File: config.mk
export PLATFORM = ihp-sg13g2
export DESIGN_NAME = alu_arbiter
export DESIGN_NICKNAME = d
export VERILOG_FILES = /design/src/rtl/alu_arbiter.sv
export SDC_FILE = /design/constraint.sdc
export NUM_CORES = 1
export LEC_CHECK = 0
export ABC_AREA = 1
export ABC_CLOCK_PERIOD_IN_PS = 1000
export BUFFER_PORTS_ARGS = -buffer_cell sg13g2_buf_2
export CAP_MARGIN = 10
export CORE_MARGIN = 30
export CORE_UTILIZATION = 49
export CTS_BUF_LIST = sg13g2_buf_4
export DETAILED_ROUTE_END_ITERATION = 6
export PLACE_DENSITY_LB_ADDON = 0.08
export SLEW_MARGIN = 25
export SYNTH_ARGS = -nofsm -noshare
export SYNTH_HDL_FRONTEND = slang
export SYNTH_SLANG_ARGS = --single-unit
File: constraint.sdc
create_clock -name clk -period 1 [get_ports clk]
set_input_delay 0.05 -clock clk [delete_from_list [all_inputs] [get_ports clk]]
set_output_delay 0.05 -clock clk [all_outputs]
set_load 0.005 [all_outputs]
File: src/rtl/alu_arbiter.sv
// alu_arbiter: round-robin front end that lets two requesters share one
// external ALU. One operation is in flight at a time. Operands are held
// in registers for the ALU, the result is captured after ALU_LAT cycles,
// and it is then presented to the winning requester until that requester
// takes it.
module alu_arbiter #(
    parameter int ALU_LAT = 1
) (
    input  logic        clk,
    input  logic        reset,       // active-low, asynchronous
    input  logic [1:0]  req_valid,
    output logic [1:0]  req_ready,
    input  logic [15:0] req_opa,
    input  logic [15:0] req_opb,
    input  logic [5:0]  req_opcode,
    output logic [1:0]  rsp_valid,
    input  logic [1:0]  rsp_ready,
    output logic [7:0]  rsp_data,
    output logic [7:0]  alu_opa,
    output logic [7:0]  alu_opb,
    output logic [2:0]  alu_opcode,
    input  logic [7:0]  alu_result,
    output logic        busy
);

    typedef enum logic [1:0] {
        IDLE = 2'd0,
        EXEC = 2'd1,
        RESP = 2'd2
    } state_t;

    localparam logic [2:0] LAT_LOAD = 3'(ALU_LAT);

    state_t      state;
    state_t      state_nxt;

    logic [1:0]  grant;
    logic        accept;
    logic        grant_idx;
    logic        rsp_hs;

    // Arbitration bookkeeping: last_q is the requester granted most
    // recently, g_q owns the transaction currently in flight.
    logic        last_q;
    logic        g_q;
    logic [2:0]  cnt_q;

    // Stage 0: operands latched at accept and held for the ALU.
    logic [7:0]  opa_p0;
    logic [7:0]  opb_p0;
    logic [2:0]  opcode_p0;

    // Stage 1: ALU result captured once the latency has elapsed.
    logic [7:0]  rsp_data_p1;

    // One-hot grant in IDLE; on a tie the requester not granted last wins.
    always_comb begin
        grant = 2'b00;
        if (state == IDLE) begin
            case (req_valid)
                2'b01:   grant = 2'b01;
                2'b10:   grant = 2'b10;
                2'b11:   grant = last_q ? 2'b01 : 2'b10;
                default: grant = 2'b00;
            endcase
        end
    end

    // reset is active-low, so the grant is visible only while running.
    assign req_ready  = reset ? grant : 2'b00;
    assign accept     = |(req_valid & req_ready);
    assign grant_idx  = req_ready[1];

    // The response is offered only to the owner; the other rsp_ready bit
    // is never looked at.
    assign rsp_valid  = (state == RESP) ? (g_q ? 2'b10 : 2'b01) : 2'b00;
    assign rsp_hs     = (state == RESP) && rsp_ready[g_q];

    assign busy       = (state != IDLE);
    assign alu_opa    = opa_p0;
    assign alu_opb    = opb_p0;
    assign alu_opcode = opcode_p0;
    assign rsp_data   = rsp_data_p1;

    // Next-state logic for the IDLE -> EXEC -> RESP transaction sequence.
    always_comb begin
        state_nxt = state;
        case (state)
            IDLE: begin
                if (accept) begin
                    state_nxt = EXEC;
                end
            end
            EXEC: begin
                if (cnt_q == 3'd0) begin
                    state_nxt = RESP;
                end
            end
            RESP: begin
                // Returning to IDLE (not straight to a new accept) keeps
                // one dead cycle between a handshake and the next grant.
                if (rsp_hs) begin
                    state_nxt = IDLE;
                end
            end
            default: state_nxt = IDLE;
        endcase
    end

    // State register.
    always_ff @(posedge clk or negedge reset) begin
        if (!reset) begin
            state <= IDLE;
        end else begin
            state <= state_nxt;
        end
    end

    // Round-robin pointer, owner index and latency counter.
    always_ff @(posedge clk or negedge reset) begin
        if (!reset) begin
            last_q <= 1'b1;   // requester 0 wins the first tie
            g_q    <= 1'b0;
            cnt_q  <= 3'd0;
        end else begin
            if (accept) begin
                last_q <= grant_idx;
                g_q    <= grant_idx;
                cnt_q  <= LAT_LOAD;
            end else if ((state == EXEC) && (cnt_q != 3'd0)) begin
                cnt_q  <= cnt_q - 3'd1;
            end
        end
    end

    // Operand registers: load the winner's fields on accept and hold them
    // until the next accept so the ALU sees stable inputs.
    always_ff @(posedge clk or negedge reset) begin
        if (!reset) begin
            opa_p0    <= 8'd0;
            opb_p0    <= 8'd0;
            opcode_p0 <= 3'd0;
        end else if (accept) begin
            opa_p0    <= grant_idx ? req_opa[15:8]    : req_opa[7:0];
            opb_p0    <= grant_idx ? req_opb[15:8]    : req_opb[7:0];
            opcode_p0 <= grant_idx ? req_opcode[5:3]  : req_opcode[2:0];
        end
    end

    // Result register: capture the ALU output unmodified at the end of
    // EXEC and hold it through RESP.
    always_ff @(posedge clk or negedge reset) begin
        if (!reset) begin
            rsp_data_p1 <= 8'd0;
        end else if ((state == EXEC) && (cnt_q == 3'd0)) begin
            rsp_data_p1 <= alu_result;
        end
    end

endmodule

# Yosys cells after proc, flatten, opt, wreduce, memory -nomap -nowiden
# Cells that the tools add are included.
classes:
  addsub: 1
  multipliers: 0
  n_div: 0
  magnitude_cmp: 1
  n_eq_ne: 8
  shifts: 0
  n_mux: 17
  bitwise: 1
  n_reduce_logical: 10
ops:
  columns: ["op", "n"]
  rows:
  - ["$mux W2", 8]
  - ["$mux W8", 2]
  - ["$pmux W2 S3", 2]
  - ["$mux W3", 3]
  - ["$eq A2 B2 Y1 const B", 3]
  - ["$ne A2 B2 Y1 const B", 3]
  - ["$eq A2 B1 Y1 const B", 2]
  - ["$reduce_bool A2 Y1", 2]
  - ["$logic_and A1 B1 Y1", 3]
  - ["$logic_not A3 Y1", 1]
  - ["$reduce_and A3 Y1", 1]
  - ["$reduce_bool A3 Y1", 1]
  - ["$sub A3 B1 Y3 const B", 1]
  - ["$and A2 B2 Y2", 1]
  - ["$logic_not A2 Y1", 1]
  - ["$lt A1 B2 Y1 const B", 1]
  - ["$mux W1", 2]
  - ["$reduce_or A2 Y1", 1]
word_totals:
  register_bits: 34
  latchBits: 0
  ram_bits: 0
  mem_bits_ro: 0
  word_cells: 46
  n_memories: 0

# Depth between registers and ports, before layout
# Gate-level depths: netlist of run 1.
depth:
  word_depth: 8
  ltp_mapped: 8
  ltp_nobuf: 7

# Least setup slack after synthesis of run 1
# No wires, ideal clock.
synth_timing:
  path_type: "reg-to-reg"
  start: "register state[0]"
  end: "register opa_p0[5], in the netlist alu_opa[5]"
  setup_time_ns: 0.124
  arrival_time_ns: 0.739
  required_ns: 0.876
  path_slack_ns: 0.136
  stages_incl_launch_ff: 8
  synth_period_minus_slack_ns: 0.864
  cell_sequence: "dfrbpq_1 > nor2_2 > nand2_2 > nor2_2 > nor2_2 > buf_4 > nand2_2 > nand3_1"
synth_via:
  elab_chain_cells: 5
synth_rtl:
  columns: ["element", "line", "text"]
  rows:
  - ["start, declared", "34", "state_t state;"]
  - ["start signal, assigned", "115", "state <= state_nxt;"]
  - ["$logic_not A2 Y1 *", "59", "if (state == IDLE) begin"]
  - ["$mux W2 *", "59", null]
  - ["$mux W2 *", "70", "assign req_ready = reset ? grant : 2'b00;"]
  - ["named net req_ready[1]", "12", "output logic [1:0] req_ready,"]
  - ["$and A2 B2 Y2", "71", "assign accept = |(req_valid & req_ready);"]
  - ["$reduce_or A2 Y1", "71", null]
  - ["end signal, assigned", "144", "opa_p0 <= grant_idx ? req_opa[15:8] : req_opa[7:0];"]
  - ["end, declared", "49", "logic [7:0] opa_p0;"]
# The timed path passes the listed nets; every way through them passes the cells marked *.
# A chain may end at the register's enable or synchronous reset.

# Worst setup path after layout of run 1
layout_timing:
  start: "register state[0]"
  end: "register opa_p0[4], in the netlist alu_opa[4]"
layout_via:
  elab_chain_cells: 5
layout_rtl:
  columns: ["element", "line"]
  rows:
  - ["$logic_not A2 Y1 *", "59"]
  - ["$mux W2 *", "59"]
  - ["$mux W2 *", "70"]
  - ["$and A2 B2 Y2", "71"]
  - ["$reduce_or A2 Y1", "71"]
# Mark *: on every way between the ends. The rest lies on a longest branch, timed or not.

==> flow_metrics.tcl, run 1 <==
set metrics [dict create \
    status "completed" \
    drtIter0Drc 79 \
    yosysSeqAreaShare_pct 54.6 \
    use_metal2_pct 14.1 \
    power.leakage_nw 133 \
    nWellTaps 0 \
    hold_class "in -> reg" \
    synth.avg_cell_area_um2 15.7 \
    drc 0 \
    period_minus_slack_ns 0.943 \
    synth_nets 246 \
    antenna_cells 0 \
    crit_chain "nor2_2 -> nand2_2 -> nor2_2 -> buf_2 -> nor2_2 -> buf_8 -> buf_1 -> nand2_1 -> nand3_1" \
    max_stage_delay_ns 0.19 \
    crit_required_ns 1.10 \
    final_common_cell "buf_2" \
    die_w_um 139 \
    drive_gt1_share_pct 41.3 \
    cts_max_path_buffers 2 \
    crit_slowest_cell "dfrbpq_2" \
    overflow 0 \
    final_cells 310 \
    crit_path_end_kind "register" \
    area_growth_pct 38.0 \
    pwr-share-comb_pct 31.0 \
    synthTopCellsByArea "dfrbpq_1 55%, nand2_1 12%, nand3_1 11%, mux2_1 4.8%, nand2b_1 4.2%" \
    cp_data_arrival_time_ns 1.04 \
    switching_share_pct 24.6 \
    track_usage_pct 5.53 \
    reg2reg_slack_ns 0.06 \
    clock_latency_ns 0.22 \
    dp_hpwl_um 6610 \
    worstPathMaxFanout 4 \
    crit_path_frequent_cell "nor2_2" \
    dr.pass1.iters 4 \
    htreeDepth 3 \
    coreArea_um2 5910 \
    maxCapViolCount 0 \
    pwr-share-clk_pct 13.1 \
    worst_pin_slew_ns 0.228 \
    fmax_ghz 1.06 \
    io_pins 84 \
    portBuffers 83 \
    setup_viol 0 \
    wire_per_inst_um 25.5 \
    first_global_vias 1665 \
    dieHeight_um 139 \
    root_buffer "buf_4" \
    grt_max_degree 9 \
    layout.nets 358 \
    skew_ns 0.00385 \
    gp_congestion 0.546 \
    yosysTopAreaCellShare_pct 54.6 \
    finalMaxSlewViolations 0 \
    via_per_inst 5.13 \
    yosys_warnings 1 \
    synthCells 194 \
    synth-seq-cells 34 \
    path_class "reg -> reg" \
    cts_sinks 34 \
    finalHoldViolCount 0 \
    dieArea_um2 19300 \
    cts_buffers 9 \
    clk_pin_slew_ns 0.04 \
    p_per_area_nw_per_um2 1220 \
    cts.hold.buffers_added 0 \
    period_share_pct 94.3 \
    fanout_violations 0 \
    gr-usage-metal4_pct 0 \
    routed_wl_um 7910 \
    yosysUniqueCellTypes 18 \
    slew_headroom_pct 90.9 \
    holdWs_ns 0.0186 \
    rows 20 \
    start_util_pct 51.6 \
    p_int_w 0.00387 \
    synth_top_area_cell "dfrbpq_1" \
    switchingPower_w 0.00126 \
    p_seq_share_pct 55.9 \
    max-vdd-ir-drop_uv 17500 \
    antenna_found_initial 0 \
    via_count 1591 \
    place_inst 290 \
    ant_nets 0 \
    final_cell_mix "93 x buf_2, 48 x nand2_1, 36 x nand3_1" \
    tritoncts "built" \
    syn_area_um2 3050 \
    grtUsagemetal3_pct 8.61 \
    worst_setup_path_start_kind "register" \
    grt_pass1_wl_um 11500 \
    top_usage_layer "Metal2" \
]
-- Yosys cell counts --
cell type	count
nand2_1	49
nand3_1	36
dfrbpq_1	34
inv_1	22
nand2b_1	14
mux2_1	8
nand2_2	7
buf_2	4
nor2_1	3
nor2_2	3
nor3_1	3
a21oi_1	2
buf_1	2
buf_4	2
o21ai_1	2
a21o_1	1
nor2b_1	1
nor3_2	1
-- logic make-up (layout without fill, tap and decap cells) --
family | Yosys count | count (layout) | synth area share [%]
AO/OA/AOI/OAI | 5 | 5 | 1.61
multiplexers | 8 | 8 | 4.76
AND/OR/NAND/NOR | 117 | 117 | 32.5
buffers and inverters | 30 | 146 | 6.54
flip-flops | 34 | 34 | 54.6
-- final timing paths --
| path | start | end | cells after the start |
|---|---|---|---|
| worst max-delay path | state[0]$_DFFE_PN0P_ | alu_opa[4]$_DFFE_PN0P_ | 9 |
| max in group asynchronous | reset | alu_opa[5]$_DFFE_PN0P_ | 4 |
| min in group asynchronous | reset | alu_opcode[0]$_DFFE_PN0P_ | 1 |
| worst min-delay path | alu_result[1] | rsp_data[1]$_DFFE_PN0P_ | 2 |
| worst max register to register | state[0]$_DFFE_PN0P_ | alu_opa[4]$_DFFE_PN0P_ | 9 |
| worst min register to register | alu_opa[3]$_DFFE_PN0P_ | alu_opa[3]$_DFFE_PN0P_ | 2 |
-- flip-flops by register name, summed over array words and instances, names as in the netlist --
register and cells:
last_q 1, alu_opcode 3, cnt_q 3, rsp_data 8, alu_opb 8, alu_opa 8, g_q 1, state 2
-- stage by stage --
step / setup TNS (ns) / setup WS, ns / utilization (%) / instance area [um^2] / power (W)
final: 0 / 0.0573 / 71.2 / 4210 / 0.00514
after global routing: -0.0152 / -0.00742 / 71.2 / 4210 / 0.00541
after CTS: 0 / 0.00258 / 69.4 / 4110 / 0.00509
after detailed placement: 0 / 0.0281 / 66.4 / 3930 / 0.00441
after global placement: 0 / 0.0208 / 66.4 / 3930 / 0.00439
after floorplan: 0 / 0.136 / - / 3050 / 0.00360
-- what timing repair did --
| item | 4_1_cts | 5_1_grt |
|---|---|---|
| endpoints found under the setup margin | 2 | 27 |
| endpoints found under the hold margin | 0 | 0 |
| gates resized for setup | 3 | 17 |
| pin swaps | 0 | 3 |
| setup buffers | 1 | 4 |
| cloned | 0 | 0 |
-- critical path: cells and delay by family, from the launching register on --
family / cells / cell delay (ns)
buffers and inverters: 3 / 0.26
and+or+nand+nor: 6 / 0.38
DFF: 1 / 0.19
-- power groups by stage --
stage	clock network [W]	logic [W]	registers [W]
6_report	0.000675	0.00159	0.00287
5_1_grt	0.000732	0.00177	0.00290
4_1_cts	0.000686	0.00155	0.00286
3_5_place_dp	0	0.00153	0.00288
3_3_place_gp	0	0.00152	0.00287
2_1_floorplan	0	0.000726	0.00288
-- layer usage --
metal	wire length (um)	share of wire (%)
Metal2	4410	56
Metal5	0	0
Metal4	50	0.63
Metal3	3450	44
-- final cells by class --
type	instances	area, um^2
clock buffer	9	131
multi-input combinational	130	1210
sequential	34	1670
clock inverter	6	32.7
inverter	22	122
timing repair buffer	109	1050
fill	298	1700
Note: power is estimated with default switching activity, not from simulation.
==> inputs of run 2 (changes only) <==
--- a/config.mk
+++ b/config.mk
@@ -14,6 +14,7 @@
 export CTS_BUF_LIST = sg13g2_buf_4
 export DETAILED_ROUTE_END_ITERATION = 6
 export PLACE_DENSITY_LB_ADDON = 0.08
+export REMOVE_ABC_BUFFERS = 1
 export SLEW_MARGIN = 25
 export SYNTH_ARGS = -nofsm -noshare
 export SYNTH_HDL_FRONTEND = slang
==> run 2 against run 1 <==
Sequential cell count is the same. Critical path type unchanged. Combinational power decreased by 5%. Sequential power barely moved. Critical endpoint is now alu_opa[2]$_DFFE_PN0P_. Setup slack better by 0.0022 ns. Die area unchanged. Final area is 1.0% lower. Largest cell class unchanged.
==> flow_metrics.tcl, run 2 (synthesized netlist as in run 1, its figures left out) <==
set metrics [dict create \
    maxCapViolCount 0 \
    hold_start "req_opa[12]" \
    io_pins 84 \
    overflow 0 \
    final_cell_mix "92 x buf_2, 49 x nand2_1, 36 x nand3_1" \
    cp_data_arrival_time_ns 1.04 \
    final_common_cell "buf_2" \
    wire_per_inst_um 24.7 \
    setup_viol 0 \
    p_per_area_nw_per_um2 1210 \
    gp_congestion 0.555 \
    routed_wl_um 7750 \
    skew_ns 0.00364 \
    track_usage_pct 5.34 \
    rsz0062_at_grt "yes" \
    crit_chain "inv_1 -> nand2_1 -> nand2_1 -> a21oi_1 -> buf_2 -> nand3_1 -> nand2_1" \
    slew_headroom_pct 89.9 \
    timing.rr.start "last_q$_DFFE_PN1P_" \
    htreeDepth 3 \
    drive_gt1_share_pct 38.3 \
    cts_max_path_buffers 2 \
    crit_path_frequent_cell "nand2_1" \
    antenna_cells 0 \
    start_util_pct 51.6 \
    finalMaxSlewViolations 0 \
    worstPathMaxFanout 7 \
    via_count 1543 \
    period_share_pct 94.0 \
    root_buffer "buf_4" \
    tritoncts "built" \
    status "completed" \
    total_power_w 0.00505 \
    dieHeight_um 139 \
    cts.hold.buffers_added 0 \
    crit_slowest_cell "dfrbpq_1" \
    grt_pass1_wl_um 11100 \
    first_global_vias 1643 \
    dp_hpwl_um 6540 \
    path_class "reg -> reg" \
    hold_class "in -> reg" \
    cts_sinks 34 \
    via_per_inst 4.93 \
    crit_required_ns 1.10 \
    rows 20 \
    layout.nets 361 \
    clk_pin_slew_ns 0.04 \
    period_minus_slack_ns 0.940 \
    finalHoldViolCount 0 \
    max_stage_delay_ns 0.20 \
    dr.pass1.iters 4 \
    drtIter0Drc 78 \
    fmax_ghz 1.06 \
    nWellTaps 0 \
    worst_pin_slew_ns 0.254 \
    area_growth_pct 36.6 \
    antenna_found_initial 0 \
    die_w_um 139 \
    timing.setup.tns_ns 0 \
    ant_nets 0 \
    coreArea_um2 5910 \
    power.leakage_nw 135 \
    cts_buffers 9 \
    grt_max_degree 9 \
    critical_path.startpoint "last_q$_DFFE_PN1P_" \
    dieArea_um2 19300 \
    worst_setup_path_start_kind "register" \
    drc 0 \
    fanout_violations 0 \
    clock_latency_ns 0.22 \
    crit_path_end_kind "register" \
    portBuffers 83 \
    max-vdd-ir-drop_uv 10300 \
]
## run 2: cell count changes in the layout (fill, tap and decap cells not counted), sizes merged
cell / delta
buf: +3
## run 2: worst max-delay path: cells and delay by family (launching register included)
family	cells	cell delay, ns
compound gates	1	0.15
flops	1	0.20
simple gates	4	0.25
buf+inv	2	0.21
## run 2: layer usage
metal	track usage [%]	wire (um)	vias up
Metal3	9.24	3690	21
Metal1	-	-	876
Metal4	0	92	0
Metal5	0	0	-
Metal2	12.5	3960	646
## run 2: stage by stage
stage                     utilization (%)  cells  instance area, um^2  hold slack (ns)  worst slack (ns)
after global placement               66.5    291                 3930            0.242            0.0754
after floorplan                         -    186                 2970            0.147            -0.109
final                                70.5    313                 4170           0.0201            0.0595
after global routing                 70.5    313                 4170          0.00935           -0.0449
after detailed placement             66.5    291                 3930            0.244            0.0705
after CTS                            69.3    306                 4100           0.0157            0.0129
## run 2: worst paths after layout
kind	endpoint	slack, ns	depth (start not counted)
max	alu_opa[2]$_DFFE_PN0P_	0.06	7
min	alu_opa[4]$_DFFE_PN0P_	0.02	3
max reg2reg	alu_opa[2]$_DFFE_PN0P_	0.06	7
min reg2reg	alu_opa[0]$_DFFE_PN0P_	0.30	2
max in group asynchronous	alu_opb[2]$_DFFE_PN0P_	0.43	3
min in group asynchronous	alu_opb[3]$_DFFE_PN0P_	0.25	2
## run 2: timing repair
item	in CTS	in global routing
endpoints found under the setup margin	1	14
cloned	0	0
resized for setup	1	6
setup buffers	0	7
## run 2: layout make-up
class,count,area [um^2]
multi-input cells,130,1190
fillers,306,1750
inverters,22,120
repair buffers,112,1030
flip-flops and latches,34,1670
clock buffers,9,131
clock inverters,6,32.7
## run 2: report_power, final
group	switching (W)	internal, W
Clock	0.000322	0.000347
Sequential	0.000199	0.00267
Combinational	0.000703	0.000805
Total	0.00122	0.00383
==> inputs of run 3 (changes only) <==
--- a/config.mk
+++ b/config.mk
@@ -7,7 +7,7 @@
 export LEC_CHECK = 0
 export ABC_AREA = 1
 export ABC_CLOCK_PERIOD_IN_PS = 1000
-export BUFFER_PORTS_ARGS = -buffer_cell sg13g2_buf_2
+export BUFFER_PORTS_ARGS = -buffer_cell sg13g2_buf_4
 export CAP_MARGIN = 10
 export CORE_MARGIN = 30
 export CORE_UTILIZATION = 49
==> run 3 against run 2 <==
Critical path depth down 1. Critical endpoint is now req_ready[0]. Register-to-register slack worse by 0.02 ns. Maximum frequency down 2.3%. Critical path type is now reg -> out. Global-route usage is 0.29 points higher. Count of clock-buffer cells in the layout stayed put. Clock power grew 0.9%.
==> flow_metrics.tcl, run 3 (synthesized netlist as in run 1, its figures left out) <==
set metrics [dict create \
    status "completed" \
    gr-usage-metal4_pct 0 \
    max_stage_delay_ns 0.21 \
    hold_class "in -> reg" \
    maxCapViolCount 0 \
    crit_slowest_cell "dfrbpq_2" \
    worst_setup_path_start_kind "register" \
    via_per_inst 5.17 \
    cpLargestDelayFamily "simple AND/OR/NAND/NOR gates" \
    worstPathMaxFanout 5 \
    cp_data_arrival_time_ns 0.91 \
    cts_buffers 9 \
    fanout_violations 0 \
    fin_area_um2 4780 \
    grt_max_degree 9 \
    area_growth_pct 56.5 \
    start_util_pct 51.6 \
    fillers 232 \
    ant_nets 0 \
    p_per_area_nw_per_um2 1150 \
    dp_hpwl_um 6760 \
    final_cell_mix "95 x buf_4, 46 x nand2_1, 36 x nand3_1" \
    root_buffer "buf_4" \
    crit_required_ns 0.95 \
    drive_gt1_share_pct 40.1 \
    place_area_um2 4390 \
    grtUsagemetal3_pct 9.46 \
    antenna_cells 0 \
    routed_wl_um 8190 \
    final_cells 319 \
    path_class "reg -> out" \
    tritoncts "built" \
    fmax_ghz 1.04 \
    setup_viol 0 \
    cts.hold.buffers_added 0 \
    coreArea_um2 5910 \
    dieArea_um2 19300 \
    finalMaxSlewViolations 0 \
    worst_pin_slew_ns 0.226 \
    path_buf_inv 3 \
    rows 20 \
    gp_congestion 0.552 \
    dpl_worst_slack_ns 0.0201 \
    register_area_um2 1670 \
    power.leakage_nw 119 \
    dr.pass1.iters 4 \
    multi_input_area_um2 1210 \
    grt_pass1_wl_um 11800 \
    htreeDepth 3 \
    place_inst 293 \
    wire_per_inst_um 25.7 \
    final_common_cell "buf_4" \
    skew_ns 0.00295 \
    slew_headroom_pct 91.0 \
    drc 0 \
    finalWorstSetupSlack_ns 0.0369 \
    clk_pin_slew_ns 0.04 \
    use_metal2_pct 13.5 \
    crit_path_end_kind "output pin" \
    period_minus_slack_ns 0.963 \
    period_share_pct 96.3 \
    rsz0062_at_grt "yes" \
    drtIter0Drc 73 \
    die_w_um 139 \
    io_pins 84 \
    crit_chain "nor2_2 -> nand2_2 -> nor2_2 -> buf_8 -> buf_16 -> buf_8" \
    finalHoldViolCount 0 \
    finish.utilization_pct 80.8 \
    via_count 1650 \
    first_global_vias 1708 \
    max-vdd-ir-drop_uv 12500 \
    clock_latency_ns 0.22 \
    overflow 0 \
    nWellTaps 0 \
    antenna_found_initial 0 \
    cts_max_path_buffers 2 \
    dieHeight_um 139 \
    top_usage_layer "Metal2" \
    layout.nets 367 \
    cts_sinks 34 \
    portBuffers 83 \
    track_usage_pct 5.63 \
]
==> run 3: cell types whose count changed in the layout (fill, tap and decap cells not counted), sizes merged <==
cell	delta
buf	+6
==> run 3: worst paths after layout <==
path                                        startpoint                      end  slack [ns]  depth (start not counted)
worst min register to register  alu_opb[3]$_DFFE_PN0P_   alu_opb[3]$_DFFE_PN0P_        0.30                          2
worst min-delay path                     alu_result[6]  rsp_data[6]$_DFFE_PN0P_        0.02                          2
worst max register to register    state[1]$_DFFE_PN0P_   alu_opa[4]$_DFFE_PN0P_        0.04                          8
min in group asynchronous                        reset          g_q$_DFFE_PN0P_        0.05                          1
worst max-delay path              state[1]$_DFFE_PN0P_             req_ready[0]        0.04                          6
max in group asynchronous                        reset  rsp_data[3]$_DFFE_PN0P_        0.39                          4
==> run 3: repair_timing <==
item | 4_1_cts | 5_1_grt
gates cloned | 0 | 0
setup endpoints to repair | 2 | 31
gates resized for setup | 6 | 17
pin swaps | 0 | 4
setup buffers | 0 | 11
==> run 3: cell type report <==
| cell class | instances | area share, % |
|---|---|---|
| Clock inverter | 6 | 0.684 |
| Inverter | 22 | 2.54 |
| Clock buffer | 9 | 2.73 |
| Sequential cell | 34 | 34.9 |
| Timing Repair Buffer | 118 | 33.8 |
| Multi-Input combinational cell | 130 | 25.3 |
==> run 3: per-layer routing <==
metal | up-vias | routed length, um
Metal5 | - | 0
Metal4 | 0 | 59
Metal3 | 18 | 3850
Metal2 | 739 | 4280
Metal1 | 893 | -
==> run 3: stage by stage <==
step	setup TNS [ns]	hold slack, ns	total power [W]
2_1_floorplan	-2.05	0.147	0.00355
3_3_place_gp	0	0.244	0.00467
3_5_place_dp	0	0.247	0.00471
4_1_cts	0	0.0135	0.00542
5_1_grt	-0.101	0.00311	0.00580
6_report	0	0.0201	0.00550
==> run 3: where the power goes <==
group,total [W],internal (W),switching (W)
Clock,0.000675,0.000347,0.000328
Sequential,0.00289,0.00267,0.000220
Combinational,0.00193,0.00117,0.000756
Total,0.00550,0.00419,0.00130
